===== src/rtl/lscc_board_pkg.sv =====
// rtl/lscc_board_pkg.sv - shared button-input types and prescaler helper
package lscc_board_pkg;

    typedef enum logic [1:0] {
        REL    = 2'd0,
        P_WAIT = 2'd1,
        PRS    = 2'd2,
        R_WAIT = 2'd3
    } btn_state_e;

    function automatic int ms_terminal(input int clk_in_mhz);
        return clk_in_mhz * 1000 - 1;
    endfunction

endpackage


===== src/rtl/btn_debounce_cell.sv =====
// rtl/btn_debounce_cell.sv - one-button debounce FSM; long-press timer under `BTN_LONGPRESS_EN
module btn_debounce_cell
    import lscc_board_pkg::*;
#(
    parameter int DEBOUNCE_MS   = 10,
    parameter int LONG_PRESS_MS = 1000
) (
    input  logic clk,
    input  logic rst,
    input  logic smp,
    input  logic tick_ms,
    output logic level,
    output logic press_pulse,
    output logic release_pulse,
    output logic long_pulse
);

    localparam int DCW = $clog2(DEBOUNCE_MS + 1);
    localparam logic [DCW-1:0] DCNT_LAST = DCW'(DEBOUNCE_MS - 1);
    localparam logic [DCW-1:0] DCNT_MAX  = DCW'(DEBOUNCE_MS);

    btn_state_e     state_q, state_d;
    logic [DCW-1:0] dcnt_q, dcnt_d;
    logic [DCW-1:0] dcnt_inc;
    logic           dcnt_done;
    logic           press_q, press_d;
    logic           release_q, release_d;

    // Commit lands on the tick that brings dcnt to DEBOUNCE_MS.
    assign dcnt_done = tick_ms && (dcnt_q == DCNT_LAST);
    assign dcnt_inc  = (dcnt_q == DCNT_MAX) ? dcnt_q : dcnt_q + DCW'(1);

    always_comb begin
        state_d   = state_q;
        dcnt_d    = dcnt_q;
        press_d   = 1'b0;
        release_d = 1'b0;
        case (state_q)
            REL: begin
                if (smp) begin
                    state_d = P_WAIT;
                    dcnt_d  = '0;
                end
            end
            P_WAIT: begin
                if (!smp) begin
                    state_d = REL;
                end else if (tick_ms) begin
                    dcnt_d = dcnt_inc;
                    if (dcnt_done) begin
                        state_d = PRS;
                        press_d = 1'b1;
                    end
                end
            end
            PRS: begin
                if (!smp) begin
                    state_d = R_WAIT;
                    dcnt_d  = '0;
                end
            end
            R_WAIT: begin
                if (smp) begin
                    state_d = PRS;
                end else if (tick_ms) begin
                    dcnt_d = dcnt_inc;
                    if (dcnt_done) begin
                        state_d   = REL;
                        release_d = 1'b1;
                    end
                end
            end
            default: state_d = REL;
        endcase
    end

    always_ff @(posedge clk) begin
        if (rst) begin
            state_q   <= REL;
            dcnt_q    <= '0;
            press_q   <= 1'b0;
            release_q <= 1'b0;
        end else begin
            state_q   <= state_d;
            dcnt_q    <= dcnt_d;
            press_q   <= press_d;
            release_q <= release_d;
        end
    end

    assign level         = (state_q == PRS) || (state_q == R_WAIT);
    assign press_pulse   = press_q;
    assign release_pulse = release_q;

`ifdef BTN_LONGPRESS_EN
    localparam int HCW = $clog2(LONG_PRESS_MS + 1);
    localparam logic [HCW-1:0] HOLD_MAX = HCW'(LONG_PRESS_MS);

    logic [HCW-1:0] hold_q;
    logic           long_q;

    // Hold time runs across R_WAIT bounces; it is zero whenever the button is not committed.
    always_ff @(posedge clk) begin
        if (rst) begin
            hold_q <= '0;
            long_q <= 1'b0;
        end else begin
            long_q <= 1'b0;
            if (!level) begin
                hold_q <= '0;
            end else if (tick_ms && (hold_q != HOLD_MAX)) begin
                hold_q <= hold_q + HCW'(1);
                long_q <= (hold_q == HOLD_MAX - HCW'(1));
            end
        end
    end

    assign long_pulse = long_q;
`else
    logic unused_long_cfg;
    assign unused_long_cfg = (LONG_PRESS_MS > DEBOUNCE_MS);
    assign long_pulse      = 1'b0;
`endif

endmodule


===== src/rtl/btn_debounce.sv =====
// rtl/btn_debounce.sv - button synchroniser, 1 ms prescaler and per-button debounce; `BTN_LONGPRESS_EN adds long-press
module btn_debounce
    import lscc_board_pkg::*;
#(
    parameter int   NUM_BTN       = 4,
    parameter int   CLK_IN_MHZ    = 125,
    parameter logic BTN_POLARITY  = 1'b0,
    parameter int   DEBOUNCE_MS   = 10,
    parameter int   LONG_PRESS_MS = 1000
) (
    input  logic               clk_i,
    input  logic               rst_i,
    input  logic [NUM_BTN-1:0] btn_i,
    output logic [NUM_BTN-1:0] btn_level_o,
    output logic [NUM_BTN-1:0] btn_press_o,
    output logic [NUM_BTN-1:0] btn_release_o,
    output logic [NUM_BTN-1:0] btn_long_o
);

    localparam int TERM = ms_terminal(CLK_IN_MHZ);
    localparam int PW   = (TERM > 0) ? $clog2(TERM + 1) : 1;
    localparam logic [PW-1:0]      PRESC_TERM = PW'(TERM);
    localparam logic [NUM_BTN-1:0] RELEASED   = {NUM_BTN{~BTN_POLARITY}};

    logic [NUM_BTN-1:0] sync1_q, sync2_q;
    logic [NUM_BTN-1:0] smp;
    logic [PW-1:0]      presc_q;
    logic               tick_ms;

    // Sync flops reset to the released pin level so reset never looks like an edge.
    always_ff @(posedge clk_i) begin
        if (rst_i) begin
            sync1_q <= RELEASED;
            sync2_q <= RELEASED;
        end else begin
            sync1_q <= btn_i;
            sync2_q <= sync1_q;
        end
    end

    assign smp = sync2_q ^ RELEASED;

    always_ff @(posedge clk_i) begin
        if (rst_i) begin
            presc_q <= '0;
        end else if (tick_ms) begin
            presc_q <= '0;
        end else begin
            presc_q <= presc_q + PW'(1);
        end
    end

    assign tick_ms = (presc_q == PRESC_TERM);

    for (genvar i = 0; i < NUM_BTN; i++) begin : g_btn
        btn_debounce_cell #(
            .DEBOUNCE_MS   (DEBOUNCE_MS),
            .LONG_PRESS_MS (LONG_PRESS_MS)
        ) u_cell (
            .clk           (clk_i),
            .rst           (rst_i),
            .smp           (smp[i]),
            .tick_ms       (tick_ms),
            .level         (btn_level_o[i]),
            .press_pulse   (btn_press_o[i]),
            .release_pulse (btn_release_o[i]),
            .long_pulse    (btn_long_o[i])
        );
    end

endmodule

===== config.mk =====
export PLATFORM = ihp-sg13g2
export DESIGN_NAME = btn_debounce
export DESIGN_NICKNAME = d
export VERILOG_FILES = /design/src/rtl/lscc_board_pkg.sv /design/src/rtl/btn_debounce_cell.sv /design/src/rtl/btn_debounce.sv
export SDC_FILE = /design/constraint.sdc
export NUM_CORES = 1
export LEC_CHECK = 0
export BUFFER_PORTS_ARGS = -buffer_cell sg13g2_buf_4
export CAP_MARGIN = 20
export CORE_ASPECT_RATIO = 0.6
export CORE_MARGIN = 24
export CORE_UTILIZATION = 50
export CTS_BUF_LIST = sg13g2_buf_16
export CTS_CLUSTER_SIZE = 5
export DETAILED_ROUTE_END_ITERATION = 10
export GPL_TIMING_DRIVEN = 0
export PLACE_DENSITY = 0.7
export SYNTH_ARGS = -nofsm -noshare
export SYNTH_HDL_FRONTEND = slang
export SYNTH_SLANG_ARGS = --single-unit

===== constraint.sdc =====
create_clock -name clk_i -period 3.1 [get_ports clk_i]
set_input_delay 0.155 -clock clk_i [delete_from_list [all_inputs] [get_ports clk_i]]
set_output_delay 0.155 -clock clk_i [all_outputs]
set_load 0.005 [all_outputs]

Yosys cells after proc, flatten, opt, wreduce, memory -nomap -nowiden
Index checks and enable logic that the tools add are counted.

word-level totals
  bits in registers = 57
  input bits = 6
  output and inout port bits = 16

operators by class
  add/subtract/negate cells = 5
  equality and inequality tests = 53
  muxes and demuxes = 72
  bitwise gates (word level) = 13
  reductions and logical operators = 29

operators with widths
  cell                                                                      number
  4-bit 2-to-1 mux                                                          24
  2-bit 2-to-1 mux                                                          32
  4-bit one-hot mux with 4 select lines                                     4
  4-bit == test (second input constant)                                     8
  2-bit inequality test (second input constant)                             16
  2-bit one-hot mux with 4 select lines                                     4
  3-bit by 2-bit inequality test with 1-bit output (second input constant)  10
  6-bit AND reduction                                                       4
  3-bit OR reduction                                                        8
  3-bit inequality test (second input constant)                             6
  17-bit by 1-bit adder with 17-bit output (second input constant)          1
  17-bit == test (second input constant)                                    1
  4-bit by 1-bit adder with 4-bit output (second input constant)            4
  2-bit == test (second input constant)                                     8
  4-bit AND reduction                                                       4
  1-bit inverter                                                            12
  2-bit by 1-bit == test with 1-bit output (second input constant)          4
  2-bit logical NOT                                                         4
  1-bit 2-to-1 mux                                                          8
  1-bit logical AND                                                         4
  1-bit logical OR                                                          4
  4-bit inverter                                                            1
  2-bit OR reduction                                                        1

Logic depth before layout (Yosys ltp)
Gate-level depths: netlist of run 1.

  word-level depth = 6
  depth in mapped cells = 8

Cells and area by module
A second synthesis of run 1 with hierarchy kept.

second synthesis, totals
  cell total of the unflattened synthesis = 304
  area total of the unflattened synthesis = 5190.7 um^2

by module, submodules not included
  module                                    instances  cells an instance  area an instance (um^2)  sequential area each (um^2)
  btn_debounce_cell at g_btn[0].u_cell ...  3          48                 792.8                    391.9
  btn_debounce                              1          112                2061.2                   1224.7
  btn_debounce_cell at g_btn[1].u_cell      1          48                 751.1                    391.9

Worst setup path after synthesis of run 1
No wires, ideal clock.

  path kind = flip-flop to flip-flop
  from = register presc_q[3]
  to = register g_btn[0].u_cell.dcnt_q[2]
  setup time = 0.125 ns
  arrival = 1.128 ns
  setup slack = 1.847 ns
  stages on the path, launching flop included = 8
  buffers on the path = 2
  clock period less this slack = 1.253 ns
  cells stage by stage = dfrbpq_1 > or4_1 > or4_1 > buf_4 > or2_1 > buf_4 > or4_1 > a21oi_2

between the ends
  longest elaborated chain between the ends = 4
  elaborated cells on any way between the ends = 5
  classes of those cells = eq/ne (1); mux (4)

ends and longest elaborated chain
  item                                        RTL line                 text
  start, declared                             btn_debounce.sv:27       logic [PW-1:0] presc_q;
  start signal, assigned                      btn_debounce.sv:49       presc_q <= presc_q + PW'(1);
  17-bit == test (*)                          btn_debounce.sv:53       assign tick_ms = (presc_q == PRESC_TERM);
  4-bit 2-to-1 mux (*)                        n/a
  4-bit 2-to-1 mux, on equally long branches  n/a
  4-bit one-hot mux with 4 select lines (*)   n/a
  end signal, assigned                        btn_debounce_cell.sv:85  dcnt_q <= dcnt_d;
  end, declared                               btn_debounce_cell.sv:23  logic [DCW-1:0] dcnt_q, dcnt_d;

Mark *: on every way between the ends. The rest lies on a longest branch, timed or not. The select of a mux whose other input is x is not followed.
A chain may end at the register's enable or synchronous reset.

Final worst setup path of run 1
  from = register presc_q[3]
  to = register presc_q[10]

between the ends
  longest elaborated chain between the ends = 2
  elaborated cells on any way between the ends = 3
  classes of those cells = add/sub (1); eq/ne (1); reduce/logical (1)

ends and longest elaborated chain
  item
  parallel branches: the longest is 2 deep, another holds 17-bit by 1-bit adder with 17-bit output

Several ways; the timed one is not identified.

==> metrics.md, run 1 <==
| Metric | Value |
|---|---|
| Status | finished, violations left |
| Failing checks | fanout limit |
| Largest net degree at the start of global routing | 17 |
| Post-synthesis sequential area ratio | 53.51% |
| Synth area leader | dfrbpq_1 |
| Critical path startpoint | presc_q[3] |
| Final setup vio count | 0 |
| Switch share | 14.61% |
| Crit path capture | presc_q[10] |
| Number of cells on the worst reg-to-reg path | 10 |
| Max-slew headroom | 80.79% |
| Unique cell type count in the Yosys netlist | 32 |
| Initial Util | 52.48% |
| Clk sinks | 57 |
| Crit path max fanout | 8 |
| Leak | 247.2 nW |
| Final worst path period need | 1.710 ns |
| Antenna diode count | 0 |
| Ys flop type | dfrbpq_1 |
| Post-detail-place hpwl | 6.393 mm |
| Row cnt | 20 |
| Die area | 22870 µm² |
| Postcts setup bufs | 0 |
| Max-cap violations | 0 |
| Tapcells | 0 |
| IO buf count | 16 |
| Ranking of synthesized cells by area | dfrbpq_1 54%, a21oi_1 3.7%, xor2_1 3.6%, nor3_1 3.5%, nand2_1 3.3% |
| Ports | 22 |
| First-pass GRT wire length | 14.18 mm |
| Setup TNS | 0 ns |
| DRC | 0 |
| Largest stage delay, worst path | 0.25 ns |
| Number of DRC markers in iteration 0 | 120 |
| Drt pass-1 iters | 4 |
| CTS buffer count | 17 |
| Area share of the largest cell type after synthesis | 53.51% |
| Slowest CP cell | or4_1 |
| Switching Power | 308.8 µW |
| Die X | 179.9 µm |
| Hold_buf cts | 0 |
| RR Startpoint | presc_q[3] |
| R2r endpoint | presc_q[10] |
| Post-Syn Instances | 306 |
| Metal3 wire len | 4.261 mm |
| Crit path launch type | flip-flop |
| Layout cell share with drive strength beyond 1 | 9.976% |
| Hold Path Stages | 2 |
| Total track usage | 5.598% |
| Metal2 WL | 4.104 mm |
| Critical path cell sequence | or4_1, or4_1, buf_4, buf_1, or2_1, buf_4, nand2_1, buf_8, buf_1, nor2_1 |
| Final nets | 412 |
| Pwr Total | 2.114 mW |
| Ys Warns | 1 |
| CORE AREA | 9943 µm² |
| Layout area overhead | 29.00% |
| Die Height | 127.1 µm |
| Logic pwr share | 1.7% |
| Total gr overflow | 0 |
| Worst EP required | 3.19 ns |
| Setup CP Type | reg -> reg |
| Synthesized area | 5218 µm² |
| DR WL/cell | 20.88 µm |
| Flop pwr share | 47.5% |
| Initial antenna violation count | 0 |
| HP Class | in -> reg |
| Max-fanout violation count | 1 |
| Maximum vdd drop | 4854 µV |
| Avg Synthesized Cell Area | 17.05 µm² |
| Critical path capture point type | flip-flop |
| Vias in the first global route | 2344 |
| Worst-skew pair later-pin latency | 0.21 ns |
| CTS tree | done |
| Final ANT Viol Nets | 0 |
| H-tree depth | 4 |
| Fin util | 67.70% |
| RSZ-0062 raised after global routing | no |
| WP data arrival | 1.80 ns |
| Reg clk slew, reported paths | 0.02 ns |
| Vias per cell | 5.579 |
| Hold_sp | btn_i[2] |
| DRT Wirelength | 8.580 mm |
| Final Cycle Share | 55.17% |
| Metal4 WL | 213 µm |
| List of most frequent post-synthesis cells | 57 x dfrbpq_1, 24 x nand2_1, 23 x nor2_1 |
| PD cells | 314.1 nW/µm² |
| Final hold vios | 0 |
| Routability-driven placement congestion ratio | 0.4735 |
| Worst-margin pin slew | 0.4816 ns |
| Clock root buffer | buf_16 |
| Fmax | 0.5847 GHz |
| CTS resizes | 0 |
| Max Slew Vio Count | 0 |
| Clock buffer depth | 2 |
| Vias | 2293 |
| Clock network fraction of total power | 50.9% |
| Top-count cell post-synth | dfrbpq_1 |
| Worst Skew | 0.005105 ns |
| R2R Setup Slk | 1.39 ns |
| FF+latch count, synth | 57 |
| Internal cell power | 1.805 mW |
worst min path at each step:
stage,slack (ns),endpoint
after floorplan,0.26,sync1_q[0]
after detailed placement,0.27,sync2_q[2]
after global placement,0.27,sync2_q[0]
after global routing,0.11,sync1_q[3]
after CTS,0.11,sync1_q[2]
final,0.12,sync1_q[2]
per-stage QoR:
step                cell area (µm²)  setup slack (ns)  cells  hold slack, ns
floorplan                      5646             1.847    365          0.2602
global placement               5879             1.713    381          0.2680
detailed placement             5922             1.371    387          0.2703
CTS                            6731             1.362    411          0.1086
global route                   6731             1.239    411          0.1127
finish                         6731             1.390    411          0.1223
cell type report:
| cell class | count | area, µm² |
|---|---|---|
| fill | 463 | 3211 |
| sequential | 57 | 2792 |
| multi-input combinational | 209 | 2130 |
| clock buffer | 17 | 771.1 |
| tie | 61 | 442.7 |
| timing repair buffer | 22 | 275.8 |
| buffer | 24 | 205.0 |
| inverter | 14 | 76.20 |
| clock inverter | 7 | 38.10 |
flip-flops by register name, summed over array words and instances, names as in the netlist:
| signal | flops |
|---|---|
| sync1_q | 4 |
| presc_q | 17 |
| g_btn.u_cell.press_pulse | 4 |
| g_btn.u_cell.state_q | 8 |
| g_btn.u_cell.dcnt_q | 16 |
| sync2_q | 4 |
| g_btn.u_cell.release_pulse | 4 |
power groups by stage:
| stage | clock (mW) | combinational (mW) | sequential [mW] |
|---|---|---|---|
| 2_1_floorplan | 0 | 0.0245 | 1.01 |
| 3_3_place_gp | 0 | 0.0323 | 1.01 |
| 3_5_place_dp | 0 | 0.0345 | 1.01 |
| 4_1_cts | 1.09 | 0.0346 | 1.00 |
| 5_1_grt | 1.12 | 0.0412 | 1.00 |
| 6_report | 1.08 | 0.0355 | 1.00 |
layer usage:
layer | share of wire [%] | global-route usage, %
Metal2 | 48 | 12.59
Metal4 | 2.5 | 0
Metal5 | 0 | 0
Metal3 | 50 | 10.05
worst max-delay path, delay by kind of cell, from the launching register on:
kind	cells	cell delay [ns]
buffers and inverters	5	0.61
AND/OR/NAND/NOR	5	0.76
flip-flops	1	0.21
cell usage in the layout (no fill, tap or decap), drive strengths merged:
master and count:
nor2 24, o21ai 12, and4 1, nand3 12, nand4 13, tiehi 57, and3 4, nor2b 7
tielo 4, or4 4, and2 2, xor2 13, or2 11, nand3b 1, xnor2 10, a21o 3
dfrbpq 57, buf 63, mux2 5, a21oi 23, nand2 24, or3 4, nand2b 5, nor4 10
inv 21, nor3 20, a22oi 1
kinds of logic (layout without fill, tap and decap cells):
group	after synthesis	count (layout)	share of synthesized area, %
xor gates and xnor gates	23	23	6.398
other	2	61	0.2782
DFF	57	57	53.51
and+or+nand+nor	142	142	25.45
buffers and inverters	38	84	5.389
AOI/OAI and AO/OA	39	39	7.232
muxes	5	5	1.739
No activity file was read; power rests on OpenSTA's default activity.
==> run 2, diff against run 1 <==
--- a/config.mk
+++ b/config.mk
@@ -14,7 +14,7 @@
 export CTS_CLUSTER_SIZE = 5
 export DETAILED_ROUTE_END_ITERATION = 10
 export GPL_TIMING_DRIVEN = 0
-export PLACE_DENSITY = 0.7
+export PLACE_DENSITY = 0.73
 export SYNTH_ARGS = -nofsm -noshare
 export SYNTH_HDL_FRONTEND = slang
 export SYNTH_SLANG_ARGS = --single-unit
==> constraint.sdc (replaced) <==
create_clock -name clk_i -period 1.44 [get_ports clk_i]
set_input_delay 0.072 -clock clk_i [delete_from_list [all_inputs] [get_ports clk_i]]
set_output_delay 0.072 -clock clk_i [all_outputs]
set_load 0.005 [all_outputs]
==> metrics.md, run 2 (same netlist as run 1, synthesis figures left out) <==
| Metric | Value |
|---|---|
| Antenna diode count | 0 (unchanged) |
| PD cells | 663.4 nW/µm² (was 314.1 nW/µm²) |
| Max-slew headroom | 85.47% (was 80.79%) |
| Reg clk slew, reported paths | 0.02 ns (about the same) |
| Internal cell power | 3.889 mW (was 1.805 mW) |
| IO buf count | 16 (unchanged) |
| Setup TNS | 0 ns (unchanged) |
| HP Class | in -> reg (unchanged) |
| DRT Wirelength | 8.584 mm (was 8.580 mm) |
| Total gr overflow | 0 (unchanged) |
| Logic pwr share | 1.8% (was 1.7%) |
| Crit path launch type | flip-flop (unchanged) |
| Fmax | 0.7077 GHz (was 0.5847 GHz) |
| Clk sinks | 57 (unchanged) |
| Failing checks | fanout limit (unchanged) |
| Final Cycle Share | 98.13% (was 55.17%) |
| Initial Util | 52.48% (unchanged) |
| Metal4 WL | 177 µm (was 213 µm) |
| Final ANT Viol Nets | 0 (unchanged) |
| Non-Filler Instances | 418 (was 411) |
| Final setup vio count | 0 (unchanged) |
| WP data arrival | 1.49 ns (was 1.80 ns) |
| CTS tree | done (unchanged) |
| Final worst path period need | 1.413 ns (was 1.710 ns) |
| Max-fanout violation count | 1 (unchanged) |
| Critical path capture point type | flip-flop (unchanged) |
| DP Cell Count | 387 (unchanged) |
| Worst-skew pair later-pin latency | 0.21 ns (about the same) |
| CTS buffer count | 17 (unchanged) |
| Setup CP Type | reg -> reg (unchanged) |
| Leak | 241.5 nW (was 247.2 nW) |
| Routability-driven placement congestion ratio | 0.4575 (was 0.4735) |
| Final nets | 419 (was 412) |
| Vias | 2264 (was 2293) |
| Clock root buffer | buf_16 (unchanged) |
| Pwr Total | 4.556 mW (was 2.114 mW) |
| Switching Power | 666.6 µW (was 308.8 µW) |
| H-tree depth | 4 (unchanged) |
| Crit path max fanout | 8 (unchanged) |
| CORE AREA | 9943 µm² (unchanged) |
| Vias in the first global route | 2329 (was 2344) |
| Design area | 6868 µm² (was 6731 µm²) |
| Row cnt | 20 (unchanged) |
| Most common cell after layout, fill and taps aside | tiehi |
| Switch share | 14.63% (was 14.61%) |
| Max Slew Vio Count | 0 (unchanged) |
| Status | finished, violations left (unchanged) |
| Post-detail-place hpwl | 6.148 mm (was 6.393 mm) |
| First-pass GRT wire length | 13.52 mm (was 14.18 mm) |
| Max-cap violations | 0 (unchanged) |
| Top Registers | presc_q (17), g_btn.u_cell.dcnt_q (16), g_btn.u_cell.state_q (8) (unchanged) |
| Die X | 179.9 µm (unchanged) |
| Vias per cell | 5.416 (was 5.579) |
| Fin util | 69.07% (was 67.70%) |
| Die area | 22870 µm² (unchanged) |
| Total track usage | 5.274% (was 5.598%) |
| Highest Signal Layer | Metal4 (unchanged) |
| Number of DRC markers in iteration 0 | 141 (was 120) |
| Largest net degree at the start of global routing | 17 (unchanged) |
| DR WL/cell | 20.54 µm (was 20.88 µm) |
| Worst EP required | 1.52 ns (was 3.19 ns) |
| Layout area overhead | 31.61% (was 29.00%) |
| Flop pwr share | 47.4% (was 47.5%) |
| Metal2 WL | 4.193 mm (was 4.104 mm) |
| Ports | 22 (unchanged) |
| Maximum vdd drop | 5022 µV (was 4854 µV) |
| DRC | 0 (unchanged) |
| Most flops, register | presc_q (unchanged) |
| Worst-margin pin slew | 0.3642 ns (was 0.4816 ns) |
| Layout cell share with drive strength beyond 1 | 13.16% (was 9.976%) |
| Placed Area | 5922 µm² (unchanged) |
| Final hold vios | 0 (unchanged) |
| Clock network fraction of total power | 50.8% (was 50.9%) |
| Drt pass-1 iters | 4 (unchanged) |
| Number of flip-flops in the largest register | 17 (unchanged) |
| Clock buffer depth | 2 (unchanged) |
| Commonest non-fill, non-tap cells in the layout | 57 x tiehi, 55 x dfrbpq_1, 27 x buf_1 (was 57 x dfrbpq_1, 57 x tiehi, 27 x buf_1) |
| Metal3 wire len | 4.213 mm (was 4.261 mm) |
| RSZ-0062 raised after global routing | yes (was no) |
| Initial antenna violation count | 0 (unchanged) |
| Die Height | 127.1 µm (unchanged) |
| Worst Skew | 0.005319 ns (was 0.005105 ns) |
| Tapcells | 0 (unchanged) |
==> run 2: layout make-up <==
cell class                 count  area [µm²]
clock inverter                 7       38.10
buffer                        24       214.1
tie                           61       442.7
clock buffer                  17       771.1
fill                         449        3075
sequential                    57        2796
timing repair buffer          29       366.5
multi-input combinational    209        2163
inverter                      14       76.20
==> run 2: metal layers <==
| metal | vias up | global-route usage, % |
|---|---|---|
| Metal3 | 39 | 9.353 |
| Metal1 | 1244 | - |
| Metal5 | - | 0 |
| Metal4 | 0 | 0 |
| Metal2 | 981 | 12.01 |
==> run 2: worst paths after layout <==
kind,slack [ns],depth (start not counted),from,to
setup reg to reg,0.03,7,presc_q[9],g_btn[0].u_cell.dcnt_q[3]
setup / recovery,0.03,7,presc_q[9],g_btn[0].u_cell.dcnt_q[3]
hold reg to reg,0.28,1,sync1_q[2],sync2_q[2]
hold / removal,0.03,2,rst_i,g_btn[3].u_cell.dcnt_q[3]
==> run 2: power groups by stage <==
| stage | clock network [mW] | logic [mW] | registers (mW) |
|---|---|---|---|
| after CTS | 2.34 | 0.0764 | 2.16 |
| final | 2.31 | 0.0811 | 2.16 |
| after global placement | 0 | 0.0691 | 2.17 |
| after floorplan | 0 | 0.0528 | 2.17 |
| after detailed placement | 0 | 0.0734 | 2.18 |
| after global routing | 2.41 | 0.0918 | 2.16 |
==> run 2: repair_timing <==
item | 4_1_cts | 5_1_grt
pin swaps | 1 | 3
hold buffers | 0 | 0
gates resized for setup | 6 | 11
hold endpoints to repair | 0 | 0
setup endpoints to repair | 24 | 31
gates cloned | 0 | 0
setup buffers | 2 | 5
==> run 2: metrics by stage <==
step | setup slack [ns] | hold WS, ns
after CTS | 0.001117 | 0.02166
after detailed placement | -0.3063 | 0.2465
after global routing | -0.01076 | 0.02849
after global placement | 0.06926 | 0.2495
after floorplan | 0.1875 | 0.1772
final | 0.02693 | 0.02759
==> run 2: worst max-delay path, cell delays in order, from the launching register on <==
cell	delay (ns)
dfrbpq_2	0.19
or4_1	0.22
or4_1	0.17
buf_4	0.09
buf_4	0.10
nor4_1	0.23
mux2_1	0.21
a21oi_1	0.07
